This run uses the IHP SG13G2 PDK with a modified .lib file. The gates' delay, capacitance and power values were changed, so the results differ from those of the original IHP SG13G2. The other PDK files (.lef, .gds, wire RC) are unchanged.

==> src/rtl/synth_pkg.sv <==
`default_nettype none
// ============================================================================
//  Module      : synth_pkg
//  Description : Shared sizing constants and waveform encodings for the TDM
//                voice oscillator slice.
//  Contents    : NUM_VOICES, CHANBITS, D_W, PHASE_W, SHAPE_W, wave_e
//  Revision    : 1.0 - initial release
// ============================================================================
package synth_pkg;

    localparam int NUM_VOICES = 4;   // TDM voice slots per frame
    localparam int CHANBITS   = 2;   // voice index width
    localparam int D_W        = 16;  // sample width, fix15 unsigned
    localparam int PHASE_W    = 24;  // phase accumulator width
    localparam int SHAPE_W    = 16;  // phase bits seen by the wave shaper

    typedef enum logic [1:0] {
        WAVE_SAW     = 2'd0,
        WAVE_SQUARE  = 2'd1,
        WAVE_TRI     = 2'd2,
        WAVE_SILENCE = 2'd3
    } wave_e;

endpackage
`default_nettype wire

==> src/rtl/tdm_voice_oscillator_if.sv <==
`default_nettype none
// ============================================================================
//  Module      : tdm_voice_oscillator_if
//  Description : Configuration write bus for the TDM voice oscillator.
//                The host (master) presents a voice configuration with
//                cfg_we; the oscillator (slave) takes it when cfg_ready=1.
//  Signals     : cfg_we, cfg_voice, cfg_inc, cfg_wave, cfg_gate  (master->slave)
//                cfg_ready                                     (slave->master)
//  Revision    : 1.0 - initial release
// ============================================================================
interface tdm_voice_oscillator_if #(
    parameter int CHANBITS = synth_pkg::CHANBITS,
    parameter int PHASE_W  = synth_pkg::PHASE_W
);

    logic                cfg_we;
    logic [CHANBITS-1:0] cfg_voice;
    logic [PHASE_W-1:0]  cfg_inc;
    logic [1:0]          cfg_wave;
    logic                cfg_gate;
    logic                cfg_ready;

    modport master (
        output cfg_we, cfg_voice, cfg_inc, cfg_wave, cfg_gate,
        input  cfg_ready
    );

    modport slave (
        input  cfg_we, cfg_voice, cfg_inc, cfg_wave, cfg_gate,
        output cfg_ready
    );

endinterface
`default_nettype wire

==> src/rtl/voice_wave_shaper.sv <==
`default_nettype none
// ============================================================================
//  Module      : voice_wave_shaper
//  Description : Combinational phase-to-sample mapping. Takes the top 16
//                phase bits of one voice and produces a fix15 unsigned sample
//                in [0, 0x7FFF]. A low gate forces silence.
//  Ports       : phase_msb (in 16), wave (in 2), gate (in 1),
//                sample (out D_W)
//  Revision    : 1.0 - initial release
// ============================================================================
module voice_wave_shaper #(
    parameter int D_W = synth_pkg::D_W
) (
    input  logic [15:0]    phase_msb,
    input  logic [1:0]     wave,
    input  logic           gate,
    output logic [D_W-1:0] sample
);
    import synth_pkg::*;

    logic [15:0] w_shape;

    always_comb begin
        w_shape = 16'h0000;
        if (gate) begin
            case (wave_e'(wave))
                WAVE_SAW:     w_shape = {1'b0, phase_msb[15:1]};
                WAVE_SQUARE:  w_shape = phase_msb[15] ? 16'h7FFF : 16'h0000;
                // Fold the second half of the cycle back down.
                WAVE_TRI:     w_shape = {1'b0, phase_msb[15] ? ~phase_msb[14:0]
                                                             :  phase_msb[14:0]};
                default:      w_shape = 16'h0000;
            endcase
        end
    end

    assign sample = D_W'(w_shape);

endmodule
`default_nettype wire

==> src/rtl/tdm_voice_oscillator.sv <==
`default_nettype none
// ============================================================================
//  Module      : tdm_voice_oscillator
//  Description : Time-multiplexed phase-accumulator oscillator. One voice
//                slot is serviced per enabled cycle; each slot issues the
//                sample of its pre-update phase and then advances the phase.
//                Configuration writes pass through a single-entry buffer that
//                commits only when it cannot collide with the target voice's
//                own phase update.
//  Ports       : dsp_clk, rst_n (async, active low), dsp_enable,
//                cfg (config bus, slave modport),
//                chan_out, data_out, chan_enabled_out, frame_start
//  Revision    : 1.0 - initial release
// ============================================================================
module tdm_voice_oscillator #(
    parameter int NUM_VOICES = synth_pkg::NUM_VOICES,
    parameter int CHANBITS   = synth_pkg::CHANBITS,
    parameter int D_W        = synth_pkg::D_W,
    parameter int PHASE_W    = synth_pkg::PHASE_W
) (
    input  logic                   dsp_clk,
    input  logic                   rst_n,
    input  logic                   dsp_enable,
    tdm_voice_oscillator_if.slave  cfg,
    output logic [CHANBITS-1:0]    chan_out,
    output logic [D_W-1:0]         data_out,
    output logic                   chan_enabled_out,
    output logic                   frame_start
);
    import synth_pkg::*;

    localparam logic [CHANBITS-1:0] C_LAST_SLOT = CHANBITS'(NUM_VOICES - 1);

    // Per-voice state, indexed by slot
    logic [CHANBITS-1:0] r_slot;
    logic [PHASE_W-1:0]  r_phase [NUM_VOICES];
    logic [PHASE_W-1:0]  r_inc   [NUM_VOICES];
    wave_e               r_wave  [NUM_VOICES];
    logic [NUM_VOICES-1:0] r_gate;

    // Single-entry configuration buffer
    logic                r_buf_valid;
    logic [CHANBITS-1:0] r_buf_voice;
    logic [PHASE_W-1:0]  r_buf_inc;
    wave_e               r_buf_wave;
    logic                r_buf_gate;

    logic [PHASE_W-1:0]  w_cur_phase;
    logic [D_W-1:0]      w_sample;
    logic                w_commit;
    logic                w_accept;

    assign w_cur_phase = r_phase[r_slot];

    // Hold the buffer back while its voice is the one being updated this
    // cycle, so a voice never mixes old and new configuration in one step.
    assign w_commit = r_buf_valid && (!dsp_enable || (r_slot != r_buf_voice));
    assign w_accept = cfg.cfg_we && !r_buf_valid;

    assign cfg.cfg_ready = ~r_buf_valid;

    voice_wave_shaper #(
        .D_W (D_W)
    ) u_shaper (
        .phase_msb (w_cur_phase[PHASE_W-1 -: SHAPE_W]),
        .wave      (r_wave[r_slot]),
        .gate      (r_gate[r_slot]),
        .sample    (w_sample)
    );

    always_ff @(posedge dsp_clk or negedge rst_n) begin
        if (!rst_n) begin
            r_slot           <= '0;
            r_gate           <= '0;
            r_buf_valid      <= 1'b0;
            r_buf_voice      <= '0;
            r_buf_inc        <= '0;
            r_buf_wave       <= WAVE_SILENCE;
            r_buf_gate       <= 1'b0;
            chan_out         <= '0;
            data_out         <= '0;
            chan_enabled_out <= 1'b0;
            frame_start      <= 1'b0;
            for (int i = 0; i < NUM_VOICES; i++) begin
                r_phase[i] <= '0;
                r_inc[i]   <= '0;
                r_wave[i]  <= WAVE_SILENCE;
            end
        end else begin
            // frame_start marks a freshly issued slot-0 sample only
            frame_start <= dsp_enable && (r_slot == '0);

            if (dsp_enable) begin
                chan_out         <= r_slot;
                data_out         <= w_sample;
                chan_enabled_out <= r_gate[r_slot];
                r_phase[r_slot]  <= r_gate[r_slot] ? (w_cur_phase + r_inc[r_slot]) : '0;
                r_slot           <= (r_slot == C_LAST_SLOT) ? '0 : (r_slot + 1'b1);
            end

            if (w_commit) begin
                r_inc[r_buf_voice]  <= r_buf_inc;
                r_wave[r_buf_voice] <= r_buf_wave;
                r_gate[r_buf_voice] <= r_buf_gate;
                r_buf_valid         <= 1'b0;
            end else if (w_accept) begin
                r_buf_valid <= 1'b1;
                r_buf_voice <= cfg.cfg_voice;
                r_buf_inc   <= cfg.cfg_inc;
                r_buf_wave  <= wave_e'(cfg.cfg_wave);
                r_buf_gate  <= cfg.cfg_gate;
            end
        end
    end

endmodule
`default_nettype wire

==> src/flat_wrapper.sv <==
// flat-port wrapper written by rule: the top's interface ports become plain ports
module tdm_voice_oscillator_flat import synth_pkg::*;
#(
    parameter int NUM_VOICES = synth_pkg::NUM_VOICES,
    parameter int CHANBITS   = synth_pkg::CHANBITS,
    parameter int D_W        = synth_pkg::D_W,
    parameter int PHASE_W    = synth_pkg::PHASE_W
)
  (dsp_clk, rst_n, dsp_enable, chan_out, data_out, chan_enabled_out, frame_start, cfg_cfg_we, cfg_cfg_voice, cfg_cfg_inc, cfg_cfg_wave, cfg_cfg_gate, cfg_cfg_ready);
  tdm_voice_oscillator_if #(.CHANBITS(CHANBITS), .PHASE_W(PHASE_W)) cfg_i ();
  input  logic dsp_clk;
  input  logic rst_n;
  input  logic dsp_enable;
  output logic [CHANBITS-1:0] chan_out;
  output logic [D_W-1:0] data_out;
  output logic chan_enabled_out;
  output logic frame_start;
  input wire logic [$bits(cfg_i.cfg_we)-1:0] cfg_cfg_we;
  input wire logic [$bits(cfg_i.cfg_voice)-1:0] cfg_cfg_voice;
  input wire logic [$bits(cfg_i.cfg_inc)-1:0] cfg_cfg_inc;
  input wire logic [$bits(cfg_i.cfg_wave)-1:0] cfg_cfg_wave;
  input wire logic [$bits(cfg_i.cfg_gate)-1:0] cfg_cfg_gate;
  output wire logic [$bits(cfg_i.cfg_ready)-1:0] cfg_cfg_ready;
  assign cfg_i.cfg_we = cfg_cfg_we;
  assign cfg_i.cfg_voice = cfg_cfg_voice;
  assign cfg_i.cfg_inc = cfg_cfg_inc;
  assign cfg_i.cfg_wave = cfg_cfg_wave;
  assign cfg_i.cfg_gate = cfg_cfg_gate;
  assign cfg_cfg_ready = cfg_i.cfg_ready;
  tdm_voice_oscillator #(.NUM_VOICES(NUM_VOICES), .CHANBITS(CHANBITS), .D_W(D_W), .PHASE_W(PHASE_W)) u_core (.dsp_clk(dsp_clk), .rst_n(rst_n), .dsp_enable(dsp_enable), .cfg(cfg_i), .chan_out(chan_out), .data_out(data_out), .chan_enabled_out(chan_enabled_out), .frame_start(frame_start));
endmodule
==> config.mk <==
export PLATFORM = ihp-sg13g2
export DESIGN_NAME = tdm_voice_oscillator_flat
export DESIGN_NICKNAME = d
export VERILOG_FILES = /design/src/rtl/synth_pkg.sv /design/src/rtl/tdm_voice_oscillator_if.sv /design/src/rtl/voice_wave_shaper.sv /design/src/rtl/tdm_voice_oscillator.sv /design/src/flat_wrapper.sv
export SDC_FILE = /design/constraint.sdc
export NUM_CORES = 1
export LEC_CHECK = 0
export BUFFER_PORTS_ARGS = -buffer_cell sg13g2_buf_4
export CAP_MARGIN = 20
export CORE_AREA = 25 25 230 233
export CTS_BUF_LIST = sg13g2_buf_2 sg13g2_buf_4 sg13g2_buf_8
export DETAILED_ROUTE_END_ITERATION = 10
export DIE_AREA = 0 0 255 258
export LIB_FILES = /design/modified/sg13g2_stdcell_typ_1p20V_25C.lib
export PLACE_DENSITY_LB_ADDON = 0.2
export SLEW_MARGIN = 5
export SYNTH_ARGS = -nofsm -noshare
export SYNTH_HDL_FRONTEND = slang
export SYNTH_SLANG_ARGS = --single-unit
==> constraint.sdc <==
create_clock -name dsp_clk -period 5.8 [get_ports dsp_clk]
set_clock_uncertainty 0.1 [all_clocks]
set_input_delay 0.58 -clock dsp_clk [delete_from_list [all_inputs] [get_ports dsp_clk]]
set_output_delay 0.58 -clock dsp_clk [all_outputs]
set_load 0.02 [all_outputs]
==> ihp-sg13g2_excerpts/config.mk <==
# From ihp-sg13g2/config.mk (excerpt)
# The design's config.mk overrides what is set with ?=.
export DONT_USE_CELLS += \
sg13g2_lgcp_1 \
sg13g2_sighold \
sg13g2_slgcp_1 \
sg13g2_dfrbp_2
export CORE_MARGIN ?= 17.5
export PLACE_DENSITY ?= 0.65
export MIN_ROUTING_LAYER    ?= Metal2
export MAX_ROUTING_LAYER    ?= Metal5
==> ihp-sg13g2_excerpts/tech.lef <==
# From ihp-sg13g2/lef/sg13g2_tech.lef (excerpt)
LAYER Metal1
  TYPE ROUTING ;
  DIRECTION HORIZONTAL ;
  PITCH 0.42 ;
  WIDTH 0.16 ;
END Metal1
LAYER Metal2
  TYPE ROUTING ;
  DIRECTION VERTICAL ;
  PITCH 0.48 ;
  WIDTH 0.20 ;
END Metal2
LAYER Metal3
  TYPE ROUTING ;
  DIRECTION HORIZONTAL ;
  PITCH 0.42 ;
  WIDTH 0.20 ;
END Metal3
LAYER Metal4
  TYPE ROUTING ;
  DIRECTION VERTICAL ;
  PITCH 0.48 ;
  WIDTH 0.20 ;
END Metal4
LAYER Metal5
  TYPE ROUTING ;
  DIRECTION HORIZONTAL ;
  PITCH 0.42 ;
  WIDTH 0.20 ;
END Metal5
# From ihp-sg13g2/lef/sg13g2_stdcell.lef (excerpt)
SITE CoreSite
  CLASS CORE ;
  SIZE 0.48 BY 3.78 ;
END CoreSite
==> ihp-sg13g2_excerpts/setRC.tcl <==
# From ihp-sg13g2/setRC.tcl (excerpt)
# kohm/um and pF/um, for estimates until the routed wires are extracted.
set_layer_rc -layer Metal2 -resistance 2.53519E-03 -capacitance 1.69121E-04
set_layer_rc -layer Metal3 -resistance 1.54329E-03 -capacitance 1.82832E-04
set_layer_rc -layer Metal4 -resistance 6.31424E-04 -capacitance 1.66454E-04
set_layer_rc -layer Metal5 -resistance 6.84051E-04 -capacitance 8.57431E-05
set_wire_rc -signal -resistance 2.07259E-03 -capacitance 1.73072E-04
set_wire_rc -clock -resistance 2.48603E-03 -capacitance 1.44812E-04
==> ihp-sg13g2_excerpts/modified/cells.lib <==
/* Modified .lib (not the original IHP SG13G2 values) */
/* Excerpt of the modified library that the flow read. It holds, for a selection of cell families,
   the type with the most instances after synthesis of run 1. Some cells of the worst setup path
   after layout of run 1 are included. Delay tables are given for some arcs of that path, cut to the
   rows and columns near its slews and loads. Where several tables fit an arc's edges, the slowest
   sets its delay; tables that set no delay on this path are left out. The other tables are samples,
   cut to their first index points. Other cells, attributes and tables are omitted. */
/* /design/modified/sg13g2_stdcell_typ_1p20V_25C.lib (modified) */
library (sg13g2_stdcell_typ_1p20V_25C) {
  delay_model : table_lookup;
  capacitive_load_unit (1,pf);
  leakage_power_unit : "1pW";
  time_unit : "1ns";
  voltage_unit : "1V";
  nom_voltage : 1.2;
  power_lut_template (POWER_7x7ds1) {
    variable_1 : input_transition_time;
    variable_2 : total_output_net_capacitance;
  }
  lu_table_template (TIMING_DELAY_7x7ds1) {
    variable_1 : input_net_transition;
    variable_2 : total_output_net_capacitance;
  }
  power_lut_template (passive_POWER_7x1ds1) {
    variable_1 : input_transition_time;
  }
  cell (sg13g2_a221oi_1) {
    area : 14.5152;
    pin (Y) {
      direction : "output";
      function : "!((A1*A2)+(B1*B2)+C1)";
      timing () {
        related_pin : "A1";
        timing_sense : negative_unate;
        timing_type : combinational;
        when : "(A2 * B1 * !B2 * !C1)";
        cell_rise (TIMING_DELAY_7x7ds1) {
          index_1 ("0.0186, 0.0966");
          index_2 ("0.0234, 0.039, 0.0648");
          values ( \
            "0.255101, 0.369284, 0.557504", \
            "0.280374, 0.394842, 0.583991" \
          );
        }
      }
    }
    pin (A1) {
      direction : "input";
      capacitance : 0.00299622;
      rise_capacitance : 0.00297066;
      fall_capacitance : 0.00302177;
    }
    pin (A2) {
      direction : "input";
      capacitance : 0.00303249;
      rise_capacitance : 0.00308127;
      fall_capacitance : 0.00298373;
    }
    pin (B1) {
      direction : "input";
      capacitance : 0.00295378;
      rise_capacitance : 0.00294537;
      fall_capacitance : 0.00296218;
    }
    pin (B2) {
      direction : "input";
      capacitance : 0.0030508;
      rise_capacitance : 0.0031161;
      fall_capacitance : 0.0029855;
    }
    pin (C1) {
      direction : "input";
      capacitance : 0.00288446;
      rise_capacitance : 0.0029627;
      fall_capacitance : 0.00280621;
    }
  }
  cell (sg13g2_a22oi_1) {
    area : 10.8486;
    cell_leakage_power : 219.407;
    pin (Y) {
      direction : "output";
      function : "!((A1*A2)+(B1*B2))";
    }
    pin (A1) {
      direction : "input";
      capacitance : 0.00313465;
      rise_capacitance : 0.00311138;
      fall_capacitance : 0.00315792;
    }
    pin (A2) {
      direction : "input";
      capacitance : 0.00312665;
      rise_capacitance : 0.00317853;
      fall_capacitance : 0.00307477;
    }
    pin (B1) {
      direction : "input";
      capacitance : 0.00306825;
      rise_capacitance : 0.0032068;
      fall_capacitance : 0.00292971;
    }
    pin (B2) {
      direction : "input";
      capacitance : 0.00304554;
      rise_capacitance : 0.00310958;
      fall_capacitance : 0.00298152;
    }
  }
  cell (sg13g2_and2_1) {
    area : 9.072;
    cell_leakage_power : 137.61;
    pin (X) {
      direction : "output";
      function : "(A*B)";
      timing () {
        related_pin : "A";
        timing_sense : positive_unate;
        timing_type : combinational;
        cell_rise (TIMING_DELAY_7x7ds1) {
          index_1 ("0.0186, 0.0966");
          index_2 ("0.001, 0.0234, 0.039");
          values ( \
            "0.0669605, 0.136433, 0.180573", \
            "0.0994721, 0.169927, 0.213991" \
          );
        }
      }
    }
    pin (A) {
      direction : "input";
      capacitance : 0.00231373;
      rise_capacitance : 0.00231538;
      fall_capacitance : 0.00231207;
    }
    pin (B) {
      direction : "input";
      capacitance : 0.00230787;
      rise_capacitance : 0.00235644;
      fall_capacitance : 0.00225929;
    }
  }
  cell (sg13g2_buf_1) {
    area : 7.2576;
    cell_leakage_power : 209.602;
    pin (X) {
      direction : "output";
      function : "A";
      timing () {
        related_pin : "A";
        timing_sense : positive_unate;
        timing_type : combinational;
        cell_rise (TIMING_DELAY_7x7ds1) {
          index_1 ("0.174, 0.3294, 0.6408");
          index_2 ("0.039, 0.0648");
          values ( \
            "0.186478, 0.249063", \
            "0.214182, 0.276483", \
            "0.254142, 0.316364" \
          );
        }
      }
    }
    pin (A) {
      direction : "input";
      capacitance : 0.00190125;
      rise_capacitance : 0.00192589;
      fall_capacitance : 0.0018766;
    }
  }
  cell (sg13g2_dfrbpq_1) {
    area : 48.9888;
    cell_leakage_power : 872.982;
    pin (Q) {
      direction : "output";
      function : "IQ";
      timing () {
        related_pin : "CLK";
        timing_sense : non_unate;
        timing_type : rising_edge;
        cell_rise (TIMING_DELAY_7x7ds1) {
          index_1 ("0.0186, 0.0966");
          index_2 ("0.001, 0.0234, 0.039");
          values ( \
            "0.204769, 0.290238, 0.346982", \
            "0.253987, 0.34021, 0.397106" \
          );
        }
      }
    }
    pin (CLK) {
      direction : "input";
      capacitance : 0.00293586;
      rise_capacitance : 0.00314751;
      fall_capacitance : 0.00268893;
      internal_power () {
        rise_power (passive_POWER_7x1ds1) {
          index_1 ("0.0186, 0.0966");
          values ( \
            "0.0176749, 0.0170568" \
          );
        }
      }
    }
    pin (D) {
      direction : "input";
      capacitance : 0.0015048;
      rise_capacitance : 0.0014941;
      fall_capacitance : 0.0015155;
    }
    pin (RESET_B) {
      direction : "input";
      capacitance : 0.00539186;
      rise_capacitance : 0.00540239;
      fall_capacitance : 0.00538308;
    }
    ff (IQ,IQN) {
      clear : "RESET_B'";
      clocked_on : "CLK";
      next_state : "D";
    }
  }
  cell (sg13g2_inv_1) {
    area : 5.4432;
    cell_leakage_power : 78.124;
    pin (Y) {
      direction : "output";
      function : "!(A)";
      timing () {
        related_pin : "A";
        timing_sense : negative_unate;
        timing_type : combinational;
        cell_rise (TIMING_DELAY_7x7ds1) {
          index_1 ("0.0186, 0.0966, 0.174");
          index_2 ("0.001, 0.0234");
          values ( \
            "0.0248833, 0.102725", \
            "0.0481984, 0.154129", \
            "0.0598458, 0.194846" \
          );
        }
      }
    }
    pin (A) {
      direction : "input";
      capacitance : 0.0028101;
      rise_capacitance : 0.00286082;
      fall_capacitance : 0.0027594;
    }
  }
  cell (sg13g2_mux2_1) {
    area : 18.144;
    cell_leakage_power : 347.338;
    pin (X) {
      direction : "output";
      function : "(!S*A0)+(S*A1)";
      internal_power () {
        related_pin : "S";
        rise_power (POWER_7x7ds1) {
          index_1 ("0.0186, 0.0966, 0.174");
          index_2 ("0.001, 0.0234");
          values ( \
            "0.0114367, 0.0119163", \
            "0.0113216, 0.0117769", \
            "0.0112823, 0.0116484" \
          );
        }
      }
    }
    pin (A0) {
      direction : "input";
      capacitance : 0.00250249;
      rise_capacitance : 0.00254071;
      fall_capacitance : 0.00246427;
    }
    pin (A1) {
      direction : "input";
      capacitance : 0.00259615;
      rise_capacitance : 0.00263421;
      fall_capacitance : 0.00255809;
    }
    pin (S) {
      direction : "input";
      capacitance : 0.00454528;
      rise_capacitance : 0.00458693;
      fall_capacitance : 0.00450363;
    }
  }
  cell (sg13g2_mux4_1) {
    area : 38.1024;
    pin (X) {
      direction : "output";
      function : "(A0*(!S0*!S1))+(A1*(S0*!S1))+(A2*(!S0*S1))+(A3*(S0*S1))";
      timing () {
        related_pin : "S0";
        timing_sense : negative_unate;
        timing_type : combinational;
        when : "(A2 * !A3 * S1)";
        cell_fall (TIMING_DELAY_7x7ds1) {
          index_1 ("0.0966, 0.174");
          index_2 ("0.0234, 0.039, 0.0648");
          values ( \
            "0.397191, 0.448012, 0.524212", \
            "0.428904, 0.479173, 0.5556" \
          );
        }
      }
    }
    pin (A0) {
      direction : "input";
      capacitance : 0.00250416;
      rise_capacitance : 0.00254329;
      fall_capacitance : 0.00246503;
    }
    pin (A1) {
      direction : "input";
      capacitance : 0.00248377;
      rise_capacitance : 0.0025205;
      fall_capacitance : 0.00244705;
    }
    pin (A2) {
      direction : "input";
      capacitance : 0.00250295;
      rise_capacitance : 0.00254052;
      fall_capacitance : 0.00246537;
    }
    pin (A3) {
      direction : "input";
      capacitance : 0.00255853;
      rise_capacitance : 0.00259505;
      fall_capacitance : 0.002522;
    }
    pin (S0) {
      direction : "input";
      capacitance : 0.0074239;
      rise_capacitance : 0.00884759;
      fall_capacitance : 0.00600021;
    }
    pin (S1) {
      direction : "input";
      capacitance : 0.00451624;
      rise_capacitance : 0.00456597;
      fall_capacitance : 0.00446652;
    }
  }
  cell (sg13g2_nand2_1) {
    area : 7.2576;
    cell_leakage_power : 153.554;
    pin (Y) {
      direction : "output";
      function : "!(A*B)";
    }
    pin (A) {
      direction : "input";
      capacitance : 0.00282821;
      rise_capacitance : 0.00286909;
      fall_capacitance : 0.00278734;
    }
    pin (B) {
      direction : "input";
      capacitance : 0.00291856;
      rise_capacitance : 0.00303411;
      fall_capacitance : 0.002803;
    }
  }
  cell (sg13g2_nand3_1) {
    area : 9.072;
    pin (Y) {
      direction : "output";
      function : "!(A*B*C)";
      timing () {
        related_pin : "C";
        timing_sense : negative_unate;
        timing_type : combinational;
        cell_fall (TIMING_DELAY_7x7ds1) {
          index_1 ("0.0186, 0.0966");
          index_2 ("0.001, 0.0234");
          values ( \
            "0.0857267, 0.28877", \
            "0.124339, 0.335645" \
          );
        }
      }
    }
    pin (A) {
      direction : "input";
      capacitance : 0.00282217;
      rise_capacitance : 0.00285743;
      fall_capacitance : 0.00278692;
    }
    pin (B) {
      direction : "input";
      capacitance : 0.0029493;
      rise_capacitance : 0.00305261;
      fall_capacitance : 0.00284599;
    }
    pin (C) {
      direction : "input";
      capacitance : 0.00291959;
      rise_capacitance : 0.00303825;
      fall_capacitance : 0.00280093;
    }
  }
  cell (sg13g2_nor2_1) {
    area : 7.2576;
    cell_leakage_power : 154.238;
    pin (Y) {
      direction : "output";
      function : "!(A+B)";
    }
    pin (A) {
      direction : "input";
      capacitance : 0.00294946;
      rise_capacitance : 0.00292181;
      fall_capacitance : 0.0029771;
    }
    pin (B) {
      direction : "input";
      capacitance : 0.00283149;
      rise_capacitance : 0.00290299;
      fall_capacitance : 0.00275998;
    }
  }
  cell (sg13g2_nor4_2) {
    area : 21.7728;
    pin (Y) {
      direction : "output";
      function : "!(A+B+C+D)";
      timing () {
        related_pin : "D";
        timing_sense : negative_unate;
        timing_type : combinational;
        cell_fall (TIMING_DELAY_7x7ds1) {
          index_1 ("0.0186, 0.0966");
          index_2 ("0.001, 0.0468");
          values ( \
            "0.0278256, 0.0898492", \
            "0.0557916, 0.14508" \
          );
        }
      }
    }
    pin (A) {
      direction : "input";
      capacitance : 0.00558611;
      rise_capacitance : 0.00552158;
      fall_capacitance : 0.00565064;
    }
    pin (B) {
      direction : "input";
      capacitance : 0.00554565;
      rise_capacitance : 0.00552882;
      fall_capacitance : 0.00556246;
    }
    pin (C) {
      direction : "input";
      capacitance : 0.0055019;
      rise_capacitance : 0.00552915;
      fall_capacitance : 0.00547465;
    }
    pin (D) {
      direction : "input";
      capacitance : 0.00536795;
      rise_capacitance : 0.00554712;
      fall_capacitance : 0.00518878;
    }
  }
  cell (sg13g2_o21ai_1) {
    area : 9.072;
    cell_leakage_power : 201.358;
    pin (Y) {
      direction : "output";
      function : "!((A1+A2)*B1)";
      timing () {
        related_pin : "A2";
        timing_sense : negative_unate;
        timing_type : combinational;
        cell_rise (TIMING_DELAY_7x7ds1) {
          index_1 ("0.174, 0.3294, 0.6408");
          index_2 ("0.001, 0.0234");
          values ( \
            "0.12808, 0.338418", \
            "0.163225, 0.414761", \
            "0.215095, 0.536649" \
          );
        }
      }
      internal_power () {
        related_pin : "B1";
        rise_power (POWER_7x7ds1) {
          index_1 ("0.0186, 0.0966");
          index_2 ("0.001, 0.0234, 0.039");
          values ( \
            "0.00163983, 0.00213711, 0.00212973", \
            "0.00149133, 0.00190857, 0.0019463" \
          );
        }
      }
    }
    pin (A1) {
      direction : "input";
      capacitance : 0.0032704;
      rise_capacitance : 0.00336025;
      fall_capacitance : 0.00318055;
    }
    pin (A2) {
      direction : "input";
      capacitance : 0.00324038;
      rise_capacitance : 0.00342171;
      fall_capacitance : 0.00305905;
    }
    pin (B1) {
      direction : "input";
      capacitance : 0.00311334;
      rise_capacitance : 0.00320063;
      fall_capacitance : 0.00302605;
    }
  }
  cell (sg13g2_or2_1) {
    area : 9.072;
    cell_leakage_power : 212.556;
    pin (X) {
      direction : "output";
      function : "(A+B)";
    }
    pin (A) {
      direction : "input";
      capacitance : 0.00187625;
      rise_capacitance : 0.00186907;
      fall_capacitance : 0.00188342;
    }
    pin (B) {
      direction : "input";
      capacitance : 0.00174581;
      rise_capacitance : 0.00178521;
      fall_capacitance : 0.00170641;
    }
  }
  cell (sg13g2_or3_1) {
    area : 12.7008;
    pin (X) {
      direction : "output";
      function : "(A+B+C)";
      timing () {
        related_pin : "C";
        timing_sense : positive_unate;
        timing_type : combinational;
        cell_rise (TIMING_DELAY_7x7ds1) {
          index_1 ("0.0966, 0.174");
          index_2 ("0.001, 0.0234");
          values ( \
            "0.0787501, 0.135718", \
            "0.098107, 0.156081" \
          );
        }
      }
    }
    pin (A) {
      direction : "input";
      capacitance : 0.00197161;
      rise_capacitance : 0.00197966;
      fall_capacitance : 0.00196358;
    }
    pin (B) {
      direction : "input";
      capacitance : 0.001921;
      rise_capacitance : 0.00194893;
      fall_capacitance : 0.00189307;
    }
    pin (C) {
      direction : "input";
      capacitance : 0.00182634;
      rise_capacitance : 0.00189954;
      fall_capacitance : 0.00175315;
    }
  }
  cell (sg13g2_tielo) {
    area : 7.2576;
    cell_leakage_power : 74.6239;
    pin (L_LO) {
      direction : "output";
      function : "0";
    }
  }
  cell (sg13g2_xnor2_1) {
    area : 14.5152;
    cell_leakage_power : 251.249;
    pin (Y) {
      direction : "output";
      function : "!(A^B)";
      timing () {
        related_pin : "A";
        timing_sense : non_unate;
        timing_type : combinational;
        cell_rise (TIMING_DELAY_7x7ds1) {
          index_1 ("0.0966, 0.174");
          index_2 ("0.001, 0.0234");
          values ( \
            "0.0852153, 0.227326", \
            "0.103009, 0.256222" \
          );
        }
      }
    }
    pin (A) {
      direction : "input";
      capacitance : 0.00460987;
      rise_capacitance : 0.00463708;
      fall_capacitance : 0.00458265;
    }
    pin (B) {
      direction : "input";
      capacitance : 0.00417241;
      rise_capacitance : 0.00418988;
      fall_capacitance : 0.00415495;
    }
  }
}
# results with the modified .lib
== Word level (Yosys, flattened, before mapping) ==
Index checks and enable logic that the tools add are counted.

* Flip-flop bits (word level): 256
* Word-level logic and storage cells: 85
* Input bits: 33

* Multiplexer cells: 31
* Bitwise operators: 5
* Eq/ne operators: 4
* Magnitude comparators: 7
* Reductions and logical operators: 13
* Add/subtract/negate cells: 2

{| class="wikitable"
|+ Operator list
! kind !! number
|-
| bitwise mux 96 bit || 2
|-
| two-way mux 24 bit || 7
|-
| binary-select mux 24 bit (select 2 bit) || 2
|-
| demux 24 bit (select 2 bit) || 2
|-
| case mux 16 bit (3 select lines) || 1
|-
| two-way mux 15 bit || 2
|-
| adder 24 bit || 1
|-
| two-way mux 16 bit || 1
|-
| NOT 15 bit || 1
|-
| bitwise mux 8 bit || 1
|-
| two-way mux 2 bit || 4
|-
| greater-or-equal comparator 3 bit, second input constant || 2
|-
| logical AND 1 bit || 6
|-
| less-than comparator 2 x 3 -> 1 bit, second input constant || 2
|-
| less-than comparator 3 x 1 -> 1 bit, second input constant || 2
|-
| NOT 2 -> 3 bit || 2
|-
| binary-select mux 2 bit (select 2 bit) || 1
|-
| bitwise mux 4 bit || 1
|-
| demux 2 bit (select 2 bit) || 1
|-
| equality test 2 bit, second input constant || 2
|-
| logical NOT 2 bit || 2
|-
| two-way mux 1 bit || 4
|-
| adder 2 x 1 -> 2 bit, second input constant || 1
|-
| binary-select mux 1 bit (select 2 bit) || 1
|-
| 9 further kinds || 11
|}

== Logic depth before layout (Yosys ltp) ==
Gate-level depths: netlist of run 1.

* Word-level depth: 8
* Mapped depth: 16
* Mapped depth without buffers: 11

== Cells and area by module ==
A second synthesis of run 1 with hierarchy kept.

* Cell total of the unflattened synthesis: 1118
* Area total of the unflattened synthesis: 23498.1 sq um

{| class="wikitable"
|+ By module, submodules not included
! module !! cells an instance !! times used !! area an instance (sq um) !! seq. area each (sq um)
|-
| tdm_voice_oscillator || 1044 || 1 || 22694.4 || 12541.1
|-
| voice_wave_shaper || 74 || 1 || 803.8 || 0.0
|}

== Worst setup path before layout of run 1 ==
Ideal clock, no wire load.

* Kind: reg-to-reg
* Start: register u_core.r_slot[1]
* End: register u_core.r_phase[45] in the netlist's numbering
* Data arrival time: 2.164 ns
* Stages on the path, launching flop included: 16
* Buffers on the path: 4
* Path slack: 3.357 ns
* Period minus slack after synthesis: 2.443 ns
* Path through: dfrbpq_1 > buf_16 > buf_16 > mux4_1 > xnor2_1 > nand3b_1 > nor4_2 > or3_1 > buf_4 > a221oi_1 > buf_4 > nand3_1 > a221oi_1 > or3_1 > nand3_1 > o21ai_1

* Word-level cells in the longest chain between the ends: 7
* Elaborated cells between the ends (all ways): 17
* Those cells by class: 1 x add/sub; 2 x order compare; 12 x mux; 1 x bitwise; 1 x reduce/logical

{| class="wikitable"
|+ Ends and longest elaborated chain
! what !! RTL line !! text
|-
| from (decl) || tdm_voice_oscillator.sv:35 || <nowiki>logic [CHANBITS-1:0] r_slot;</nowiki>
|-
| from (signal assigned) || tdm_voice_oscillator.sv:98 || <nowiki>r_slot <= (r_slot == C_LAST_SLOT) ? '0 : (r_slot + 1'b1);</nowiki>
|-
| NOT 2 -> 3 bit || tdm_voice_oscillator.sv:53, tdm_voice_oscillator.sv:97 ||
|-
| binary-select mux 24 bit (select 2 bit) (on tied branches) || tdm_voice_oscillator.sv:53, tdm_voice_oscillator.sv:97 ||
|-
| two-way mux 24 bit (on tied branches) (2 in a row) || tdm_voice_oscillator.sv:53, tdm_voice_oscillator.sv:97 ||
|-
| adder 24 bit || tdm_voice_oscillator.sv:97 || <nowiki>r_phase[r_slot] <= r_gate[r_slot] ? (w_cur_phase + r_inc[r_slot]) : '0;</nowiki>
|-
| two-way mux 24 bit || tdm_voice_oscillator.sv:97 ||
|-
| bitwise mux 96 bit (*) || tdm_voice_oscillator.sv:97 ||
|-
| to (signal, indexed assignment) || tdm_voice_oscillator.sv:97 ||
|-
| to (decl) || tdm_voice_oscillator.sv:36 || <nowiki>logic [PHASE_W-1:0] r_phase [NUM_VOICES];</nowiki>
|}

Mark *: on every way between the ends. The rest lies on a longest branch, timed or not. The select of a mux whose other input is x is not followed.
A chain may end at the register's enable or synchronous reset.

== Final worst setup path of run 1 ==
* Start: register u_core.r_slot[1]
* End: register u_core.r_phase[21] in the netlist's numbering

The elaborated chain is that of the path after synthesis.

== The excerpt's cells in the synthesized netlist of run 1 ==
{| class="wikitable"
|+ Instances and area
! cell type !! number !! area of all instances (sq um)
|-
| dfrbpq_1 || 255 || 12492.1
|-
| o21ai_1 || 148 || 1342.7
|-
| nand2_1 || 147 || 1066.9
|-
| mux2_1 || 136 || 2467.6
|-
| buf_1 || 71 || 515.3
|-
| mux4_1 || 51 || 1943.2
|-
| a22oi_1 || 36 || 390.5
|-
| xnor2_1 || 34 || 493.5
|-
| inv_1 || 28 || 152.4
|-
| nor2_1 || 23 || 166.9
|-
| or2_1 || 13 || 117.9
|-
| and2_1 || 12 || 108.9
|-
| nand3_1 || 12 || 108.9
|-
| or3_1 || 5 || 63.5
|-
| a221oi_1 || 4 || 58.1
|-
| nor4_2 || 3 || 65.3
|-
| tielo || 1 || 7.3
|-
| types not in the excerpt (16) || 93 || 1139.4
|-
| total || 1072 || 22700.4
|}

== Slew, load and delay along the final worst setup path of run 1 ==
Loads are pin plus wire capacitance. Wire resistance can move a delay away from a plain table lookup.

* Kind: reg-to-reg
* Launch clock arrival: 0.2258 ns

{| class="wikitable"
|+ Arc by arc
! cell type !! arc !! transitions !! input wire delay (ns) !! input slew (ns) !! fanout !! load capacitance (pF) !! cell delay (ns)
|-
| dfrbpq_1 || CLK -> Q || rise -> rise || 0.0000 || 0.0276 || 8 || 0.0386 || 0.3509
|-
| buf_1 || A -> X || rise -> rise || 0.0002 || 0.2117 || 8 || 0.0505 || 0.2203
|-
| buf_1 || A -> X || rise -> rise || 0.0016 || 0.1836 || 6 || 0.0602 || 0.2390
|-
| buf_1 || A -> X || rise -> rise || 0.0011 || 0.2172 || 5 || 0.0406 || 0.1975
|-
| mux4_1 || S0 -> X || rise -> fall || 0.0007 || 0.1488 || 4 || 0.0274 || 0.4312
|-
| xnor2_1 || A -> Y || fall -> rise || 0.0007 || 0.1387 || 3 || 0.0154 || 0.1898
|-
| nand3b_1 || A_N -> Y || rise -> rise || 0.0001 || 0.1724 || 1 || 0.0068 || 0.1894
|-
| nor4_2 || D -> Y || rise -> fall || 0.0001 || 0.0766 || 3 || 0.0103 || 0.0654
|-
| or3_1 || B -> X || fall -> fall || 0.0000 || 0.0761 || 3 || 0.0189 || 0.1773
|-
| a221oi_1 || A1 -> Y || fall -> rise || 0.0003 || 0.0712 || 7 || 0.0435 || 0.4184
|-
| nand3_1 || A -> Y || rise -> fall || 0.0018 || 0.4882 || 2 || 0.0095 || 0.3195
|-
| a221oi_1 || B2 -> Y || fall -> rise || 0.0001 || 0.2604 || 2 || 0.0070 || 0.1945
|-
| or3_1 || C -> X || rise -> rise || 0.0001 || 0.1433 || 1 || 0.0035 || 0.0969
|-
| nand3_1 || C -> Y || rise -> fall || 0.0000 || 0.0252 || 4 || 0.0172 || 0.2367
|-
| o21ai_1 || A2 -> Y || fall -> rise || 0.0002 || 0.2612 || 1 || 0.0018 || 0.1562
|}

* Data arrival time: 3.7156 ns
* Required time: 5.7290 ns
* Path slack: 2.0134 ns

# results with the modified .lib
==> results_dict.tcl, run 1 <==
set metrics [dict create \
    cts_hold_buf 0 \
    grt_max_degree 9 \
    syn2layout_area_growth_pct 7.73 \
    drt_iter0_drc 371 \
    synthTopCellsByCount "dfrbpq_1 (255), o21ai_1 (148), nand2_1 (147)" \
    postCtsSetupBuffers 0 \
    synthesis.area_um2 22700 \
    yosys_warnings 1 \
    cts_root_buf "buf_8" \
    report.final.hold_viol_count 0 \
    final_max_slew_viol_count 0 \
    dieArea_um2 65800 \
    crit_required_ps 5730 \
    synth_seq_cells 255 \
    dieHeight_um 258 \
    yosys.area.top_type "dfrbpq_1" \
    r2r_slack_ps 2010 \
    synth_comb_area_leader "multiplexers" \
    setup-violations-final 0 \
    start_util_pct 54.4 \
    layout-drive-gt1-share_pct 8.41 \
    drc_errors 0 \
    antenna_left 0 \
    dp_hpwl_um 27400 \
    clk_latency_ps 230 \
    worst-path-max-fanout 8 \
    timing.critical_path.from "u_core.r_slot[1]" \
    tap_cells 0 \
    status "finished clean" \
    cts_htree_levels 3 \
    synth_compound_area_share_pct 8.59 \
    crit_type "register to register" \
    antenna_found_initial 0 \
    critPathCapture "u_core.r_phase[21]" \
    grt_pass1_wl_um 57400 \
    synth_ff_type "dfrbpq_1" \
    port_buffers 52 \
    startpoint_type "register" \
    cts_made_buffers 41 \
    cts_tree "built" \
    drv_cap 0 \
    fin_crit_ps 3790 \
    syn_area_per_cell_um2 21.2 \
    relSlewSlack_pct 71.6 \
    fin_crit_sh_pct 65.3 \
    fmax_mhz 264 \
    synthSimpleGateAreaFrac_pct 9.67 \
    cts.clk_slew.worst_paths_ps 30 \
    num_rows 54 \
    overflow 0 \
    critPathCaptureType "register" \
    fin_nets 1235 \
    core_um2 41700 \
    timing.setup.tns_ps 0 \
    grt_pass1_vias 8708 \
    fill_cells 2094 \
    critPathArrivalTime_ps 3720 \
    track_usage_pct 7.32 \
    ys_types 33 \
    seq_area_frac_synth_pct 55.0 \
    dr.pass1.iters 4 \
    synth_top_area_share_pct 55.0 \
    synthCells 1072 \
    synth_area_leaders "dfrbpq_1 (55%), mux2_1 (11%), mux4_1 (8.6%)" \
    ios 54 \
    grt_setup_unrepaired "no" \
    clock_sinks 255 \
    worstMarginPinSlew_ps 713 \
    vias 8058 \
    drt-vias-per-instance 6.71 \
    routed_wl_um 35900 \
    num_antenna_cells 0 \
    worst_r2r_path_depth 14 \
    clock_path_buffers 3 \
    r2r_start "u_core.r_slot[1]" \
    hold_path.class "register to register" \
    yosys.area_share.xor_xnor_pct 2.69 \
    synth_fp_nets 1105 \
    cts_resized 0 \
    synthMuxAreaShare_pct 19.4 \
    dieWidth_um 255 \
    place_congestion 0.484 \
    drv_fanout 0 \
    wire_per_inst_um 29.9 \
    r2r_end "u_core.r_phase[21]" \
    yosysMostFrequentCell "dfrbpq_1" \
]
## critical path: stages, from the launching register on
cell and delay [ps]:
dfrbpq_1 350, buf_1 220, buf_1 240, buf_1 200, mux4_1 430, xnor2_1 190
nand3b_1 190, nor4_2 70, or3_1 180, a221oi_1 420, nand3_1 320, a221oi_1 190
or3_1 100, nand3_1 240, o21ai_1 160
## flip-flops by register name, summed over array words and instances, names as in the netlist
signal                   count
u_core.r_inc                96
u_core.r_buf_voice           2
u_core.r_wave                8
u_core.r_buf_wave            2
u_core.r_buf_inc            24
u_core.frame_start           1
u_core.r_buf_gate            1
u_core.chan_enabled_out      1
u_core.r_gate                4
u_core.r_buf_valid           1
u_core.r_phase              96
u_core.r_slot                2
u_core.data_out             15
u_core.chan_out              2
## layout by cell type, fill, tap and decap left out
cell / count
nor2_1: 23
a21o_1: 4
a221oi_1: 4
nor4_1: 5
nor2b_1: 6
nand2b_1: 26
buf_1: 124
and2_1: 12
nand3b_1: 1
mux4_1: 51
xnor2_1: 34
or2_1: 13
nand2_1: 147
nor4_2: 3
buf_4: 53
or3_1: 5
and4_1: 2
buf_8: 41
tielo: 1
nor2_2: 2
nand4_1: 2
xor2_1: 8
nor3_1: 5
inv_1: 28
dfrbpq_1: 255
o21ai_1: 148
mux2_1: 136
nand3_1: 12
a22oi_1: 36
a21oi_1: 12
nand2_2: 2
## how the worst min path moves through the flow
stage	cells after the start	to	slack [ps]	from
global placement	2	u_core.chan_enabled_out	270	u_core.chan_enabled_out
detailed placement	2	u_core.chan_enabled_out	270	u_core.chan_enabled_out
finish	2	u_core.chan_enabled_out	280	u_core.chan_enabled_out
global route	2	u_core.r_phase[80]	300	u_core.r_phase[80]
floorplan	2	u_core.r_phase[87]	250	u_core.r_phase[87]
CTS	2	u_core.chan_enabled_out	280	u_core.chan_enabled_out
## per-stage QoR
step           utilization, %  std cells  hold WS [ps]  setup WS (ps)  area (um^2)
6_report                 58.6       1201           276           2010        24500
5_1_grt                  58.6       1201           303           1830        24500
3_3_place_gp             56.2       1159           267           2210        23500
2_1_floorplan               -       1072           255           3360        22700
3_5_place_dp             56.2       1159           269           2100        23500
4_1_cts                  58.6       1201           281           2040        24500
## per-layer routing
| layer | routed length (um) | global-route usage, % | vias to the layer above |
|---|---|---|---|
| Metal5 | 0 | 0 | - |
| Metal4 | 742 | 0 | 0 |
| Metal3 | 17000 | 12.6 | 102 |
| Metal2 | 18200 | 17.2 | 3669 |
| Metal1 | - | - | 4287 |
## cell families (layout without fill, tap and decap cells)
logic type	Yosys count	after routing
and+or+nand+nor	266	266
xor gates and xnor gates	42	42
muxes	187	187
other	1	1
buffers and inverters	117	246
DFF	255	255
AOI/OAI and AO/OA	204	204
## final cells by class
class	count	area (um^2)	area share (%)
Clock buffer	42	982	4.01
Inverter	28	152	0.623
Multi-Input combinational cell	699	9170	37.5
Sequential cell	255	12500	51.1
Tie cell	1	7.26	0.0297
Timing Repair Buffer	176	1650	6.77
Power of run 1 is not shown: default switching activity piles up to over one toggle a cycle in this logic, so the estimate is an artifact.
==> inputs of run 2 (changes only) <==
--- a/config.mk
+++ b/config.mk
@@ -5,12 +5,13 @@
 export SDC_FILE = /design/constraint.sdc
 export NUM_CORES = 1
 export LEC_CHECK = 0
+export ABC_AREA = 1
 export BUFFER_PORTS_ARGS = -buffer_cell sg13g2_buf_4
 export CAP_MARGIN = 20
-export CORE_AREA = 25 25 230 233
+export CORE_AREA = 25 25 226 229
 export CTS_BUF_LIST = sg13g2_buf_2 sg13g2_buf_4 sg13g2_buf_8
 export DETAILED_ROUTE_END_ITERATION = 10
-export DIE_AREA = 0 0 255 258
+export DIE_AREA = 0 0 251 254
 export LIB_FILES = /design/modified/sg13g2_stdcell_typ_1p20V_25C.lib
 export PLACE_DENSITY_LB_ADDON = 0.2
 export SLEW_MARGIN = 5
==> constraint.sdc (replaced) <==
create_clock -name dsp_clk -period 3.16 [get_ports dsp_clk]
set_clock_uncertainty 0.1 [all_clocks]
set_input_delay 0.316 -clock dsp_clk [delete_from_list [all_inputs] [get_ports dsp_clk]]
set_output_delay 0.316 -clock dsp_clk [all_outputs]
set_load 0.02 [all_outputs]
# results with the modified .lib
==> run 2 against run 1 <==
Effect of this change:
- non-clock buffer count grew 39
- flip-flop and latch count is the same
- die area shrank 3.1%
- register-to-register slack lost 1800 ps
- sequential share of layout area grew 0.84 points
- area after synthesis shrank 3.5%
- via count grew 20%
- routed wire length grew 10%
- highest routed layer unchanged
==> results_dict.tcl, run 2 <==
set metrics [dict create \
    synth_area_leaders "dfrbpq_1 (57%), a21oi_1 (11%), nor2_1 (8.1%)" \
    place_ws_ps 127 \
    fin_crit_ps 2900 \
    slowest_delay_ps 330 \
    dieWidth_um 251 \
    vias 9661 \
    syn2layout_area_growth_pct 9.90 \
    seq_area_frac_synth_pct 57.1 \
    synthesis.area_um2 21900 \
    cts.clk_slew.worst_paths_ps 30 \
    start_util_pct 54.6 \
    overflow 0 \
    fin_area_um2 24100 \
    dieArea_um2 63800 \
    fin_nets 1542 \
    drt-vias-per-instance 6.41 \
    grt_setup_unrepaired "no" \
    num_rows 53 \
    final_cell_mix "a21oi_1 (269), dfrbpq_1 (253), nor2_1 (245)" \
    routed_wl_um 39700 \
    worst-path-max-fanout 8 \
    drv_fanout 0 \
    track_usage_pct 8.26 \
    drv_cap 0 \
    reg_top3 "u_core.r_inc (96), u_core.r_phase (96), u_core.r_buf_inc (24)" \
    worstMarginPinSlew_ps 395 \
    final_common_cell "a21oi_1" \
    critPathArrivalTime_ps 2880 \
    yosys_warnings 1 \
    grt_pass1_vias 9902 \
    worst_r2r_path_depth 27 \
    synthTopCellsByCount "a21oi_1 (269), dfrbpq_1 (255), nor2_1 (245)" \
    wire_per_inst_um 26.3 \
    fmax_mhz 344 \
    synth_ff_type "dfrbpq_1" \
    cpMostUsedCell "a21oi_2" \
    r2r_start "u_core.r_slot[0]" \
    hold_end "u_core.r_buf_wave[0]" \
    synth_seq_cells 255 \
    min_path_cells 2 \
    setup_ws_ps 257 \
    relSlewSlack_pct 84.3 \
    synth_fp_nets 1376 \
    r2r_slack_ps 260 \
    core_um2 40100 \
    antenna_found_initial 0 \
    layout-drive-gt1-share_pct 8.89 \
    fill_cells 2071 \
    grt_max_degree 9 \
    critPathCaptureType "register" \
    ys_types 32 \
    status "finished clean" \
    timing.setup.tns_ps 0 \
    grt_pass1_wl_um 63700 \
    synthCells 1343 \
    critPathSlowestCell "dfrbpq_2" \
    setup-violations-final 0 \
    num_antenna_cells 0 \
    cts_tree "built" \
    tap_cells 0 \
    yosysMostFrequentCell "a21oi_1" \
    port_buffers 52 \
    dpl_cell_area_um2 23100 \
    clk_latency_ps 230 \
    report.final.hold_viol_count 0 \
    dr.pass1.iters 4 \
    whs_ps 129 \
    cts_made_buffers 41 \
    r2r_end "u_core.r_phase[71]" \
    dp_hpwl_um 30600 \
    clock_sinks 255 \
    clock_path_buffers 3 \
    dieHeight_um 254 \
    drc_errors 0 \
    synth_top_area_share_pct 57.1 \
    hold_path.class "primary input to register" \
    drt_iter0_drc 555 \
    antenna_left 0 \
    final_max_slew_viol_count 0 \
    syn_area_per_cell_um2 16.3 \
    crit_required_ps 3130 \
    startpoint_type "register" \
    yosys.area.top_type "dfrbpq_1" \
    ios 54 \
    place_congestion 0.506 \
    hp-start "cfg_cfg_wave[0]" \
    cts_root_buf "buf_8" \
    crit_type "register to register" \
    cts_htree_levels 3 \
    fin_crit_sh_pct 91.9 \
]
==> run 2: changes by cell type after synthesis, moves of 23 or more <==
cell / delta
a22oi_1: +68
nor2_1: +222
a21oi_1: +257
o21ai_1: -93
nand2_1: -59
mux2_1: -131
inv_1: +65
mux4_1: -51
xnor2_1: -23
==> run 2: what timing repair did <==
item / CTS / global route
endpoints found under the setup margin: 0 / 24
setup buffers: 0 / 4
hold buffers: 0 / 0
gates resized for setup: 0 / 2
==> run 2: per-layer routing <==
| layer | GRT usage, % | part of all wire [%] | wire length, um | vias up |
|---|---|---|---|---|
| Metal1 | - | - | - | 5079 |
| Metal2 | 18.4 | 49 | 19300 | 4435 |
| Metal3 | 14.9 | 49 | 19600 | 147 |
| Metal4 | 0.0941 | 2.1 | 817 | 0 |
| Metal5 | 0 | 0 | 0 | - |
==> run 2: worst max-delay path by stage <==
stage / startpoint / endpoint / slack, ps / depth (start not counted)
floorplan: u_core.r_slot[1] / u_core.r_phase[95] / 560 / 32
global placement: u_core.r_slot[0] / u_core.r_phase[95] / 240 / 23
detailed placement: u_core.r_slot[0] / u_core.r_phase[66] / 130 / 22
CTS: u_core.r_slot[0] / u_core.r_phase[66] / 110 / 22
global route: u_core.r_slot[1] / u_core.r_phase[70] / 10 / 25
finish: u_core.r_slot[0] / u_core.r_phase[71] / 260 / 27
==> run 2: logic make-up (layout without fill, tap and decap cells) <==
kind of cell,after synthesis,in the layout,share of synthesized area (%)
compound gates,471,471,21.3
simple gates,409,409,14.3
flops,255,255,57.1
buf+inv,189,354,6.04
xor+xnor,13,13,0.862
mux,5,5,0.414
other cells,1,1,0.0331
==> run 2: area by class of cell <==
type / count / area [um^2] / share of cell area, %
clock buffer: 42 / 982 / 4.08
timing repair buffer: 215 / 1960 / 8.13
sequential: 255 / 12500 / 51.9
tie: 1 / 7.26 / 0.0302
multi-input combinational: 898 / 8080 / 33.6
inverter: 97 / 550 / 2.28
==> run 2: worst max-delay path: cells and delay by family (launching register included) <==
| kind | cells | cell delay (ps) |
|---|---|---|
| AO/OA/AOI/OAI | 14 | 1040 |
| buffers and inverters | 4 | 340 |
| flip-flops | 1 | 330 |
| AND/OR/NAND/NOR | 9 | 940 |
==> run 2: metrics by stage <==
stage	util (%)	std cells
final	60.0	1508
after global routing	60.0	1508
after CTS	59.9	1504
after detailed placement	57.5	1462
after global placement	57.5	1462
after floorplan	-	1343
Power of run 2 is left out for the same reason.
==> inputs of run 3 (changes only) <==
--- a/config.mk
+++ b/config.mk
@@ -8,10 +8,13 @@
 export ABC_AREA = 1
 export BUFFER_PORTS_ARGS = -buffer_cell sg13g2_buf_4
 export CAP_MARGIN = 20
-export CORE_AREA = 25 25 226 229
+export CELL_PAD_IN_SITES_DETAIL_PLACEMENT = 0
+export CELL_PAD_IN_SITES_GLOBAL_PLACEMENT = 1
+export CORE_AREA = 25 25 247 250
 export CTS_BUF_LIST = sg13g2_buf_2 sg13g2_buf_4 sg13g2_buf_8
+export CTS_CLUSTER_SIZE = 4
 export DETAILED_ROUTE_END_ITERATION = 10
-export DIE_AREA = 0 0 251 254
+export DIE_AREA = 0 0 272 275
 export LIB_FILES = /design/modified/sg13g2_stdcell_typ_1p20V_25C.lib
 export PLACE_DENSITY_LB_ADDON = 0.2
 export SLEW_MARGIN = 5
# results with the modified .lib
==> run 3 against run 2 <==
Effect of this change:
- the run now ends with fanout limit unresolved
- register-to-register slack better by 30 ps
- setup slack better by 31 ps
- critical path depth is 1 higher
- critical endpoint unchanged
- highest routed layer unchanged
==> results_dict.tcl, run 3 (synthesized netlist as in run 2, its figures left out) <==
set metrics [dict create \
    grt_pass1_wl_um 66400 \
    wire_per_inst_um 27.2 \
    dieArea_um2 74800 \
    fin_area_um2 25100 \
    antenna_found_initial 0 \
    core_um2 49300 \
    worst-path-max-fanout 6 \
    slowest_delay_ps 300 \
    fmax_mhz 348 \
    dieHeight_um 275 \
    violations "fanout limit" \
    drt_iter0_drc 450 \
    track_usage_pct 7.47 \
    dpl_cell_area_um2 23100 \
    critPathCaptureType "register" \
    final_cell_mix "a21oi_1 (269), dfrbpq_1 (253), nor2_1 (245)" \
    start_util_pct 44.4 \
    crit_buf_inv 5 \
    layout-drive-gt1-share_pct 11.1 \
    startpoint_type "register" \
    tap_cells 0 \
    syn2layout_area_growth_pct 14.5 \
    num_antenna_cells 0 \
    cts_tree "built" \
    drv_cap 0 \
    grt_setup_unrepaired "no" \
    fin_nets 1590 \
    critPathArrivalTime_ps 2880 \
    timing.setup.tns_ps 0 \
    overflow 0 \
    grt_pass1_vias 10200 \
    final_max_slew_viol_count 0 \
    cpMostUsedCell "a21oi_2" \
    drc_errors 0 \
    antenna_left 0 \
    fin_crit_ps 2870 \
    hold_path.class "primary input to register" \
    r2r_slack_ps 290 \
    clock_sinks 255 \
    vias 9672 \
    dp_hpwl_um 31900 \
    port_buffers 52 \
    drv_fanout 1 \
    clk_latency_ps 260 \
    worstMarginPinSlew_ps 470 \
    relSlewSlack_pct 81.2 \
    cts_root_buf "buf_8" \
    cts_made_buffers 81 \
    critPathSlowestCell "dfrbpq_2" \
    crit_required_ps 3160 \
    setup-violations-final 0 \
    fin_crit_sh_pct 90.9 \
    clock_path_buffers 3 \
    drt-vias-per-instance 6.22 \
    dieWidth_um 272 \
    cts_hold_buf 0 \
    status "finished, violations left" \
    crit_family "compound AO/OA/AOI/OAI gates" \
    final_common_cell "a21oi_1" \
    reg_top3 "u_core.r_inc (96), u_core.r_phase (96), u_core.r_buf_inc (24)" \
    report.final.hold_viol_count 0 \
    routed_wl_um 42400 \
    cts.clk_slew.worst_paths_ps 20 \
    place_congestion 0.480 \
    dr.pass1.iters 4 \
    crit_type "register to register" \
    cts_htree_levels 4 \
    ios 54 \
    num_rows 59 \
    grt_max_degree 17 \
]
## run 3: cell count changes in the layout (fill, tap and decap cells not counted), sizes merged
cell / delta
buf: +48
## run 3: final timing paths
check | start | endpoint | cells past startpoint
max reg2reg | u_core.r_slot[1] | u_core.r_phase[71] | 28
max | u_core.r_slot[1] | u_core.r_phase[71] | 28
max in group asynchronous | rst_n | u_core.r_buf_inc[21] | 6
min | cfg_cfg_wave[1] | u_core.r_buf_wave[1] | 2
min in group asynchronous | rst_n | u_core.frame_start | 1
min reg2reg | u_core.data_out[12] | u_core.data_out[12] | 1
## run 3: layout make-up
class,count,area [um^2]
tie,1,7.26
inverter,97,550
timing repair buffer,223,2010
fill,2820,24300
clock buffer,82,1930
sequential,255,12500
multi-input combinational,898,8080
## run 3: stage by stage
step | setup slack (ps) | cells | utilization (%) | hold WS (ps)
floorplan | 561 | 1343 | - | 251
global route | 12.8 | 1556 | 50.8 | 64.4
detailed placement | 114 | 1466 | 46.8 | 257
finish | 288 | 1556 | 50.8 | 102
global placement | 226 | 1466 | 46.8 | 256
CTS | 112 | 1548 | 50.7 | 77.5
## run 3: what timing repair did
action / CTS / global route
resized for setup: 0 / 5
setup endpoints to repair: 0 / 24
setup buffers: 0 / 8
## run 3: layer usage
layer	up-vias	track usage (%)	routed length (um)
Metal5	-	0	0
Metal4	0	0	518
Metal3	111	13.7	21300
Metal2	4388	16.4	20600
Metal1	5173	-	-
## run 3: worst register-to-register path, delay by kind of cell, from the launching register on
kind | cells | stage delay, ps
buf+inv | 5 | 460
compound gates | 14 | 990
simple gates | 9 | 860
flops | 1 | 300
Power of run 3 is left out for the same reason.
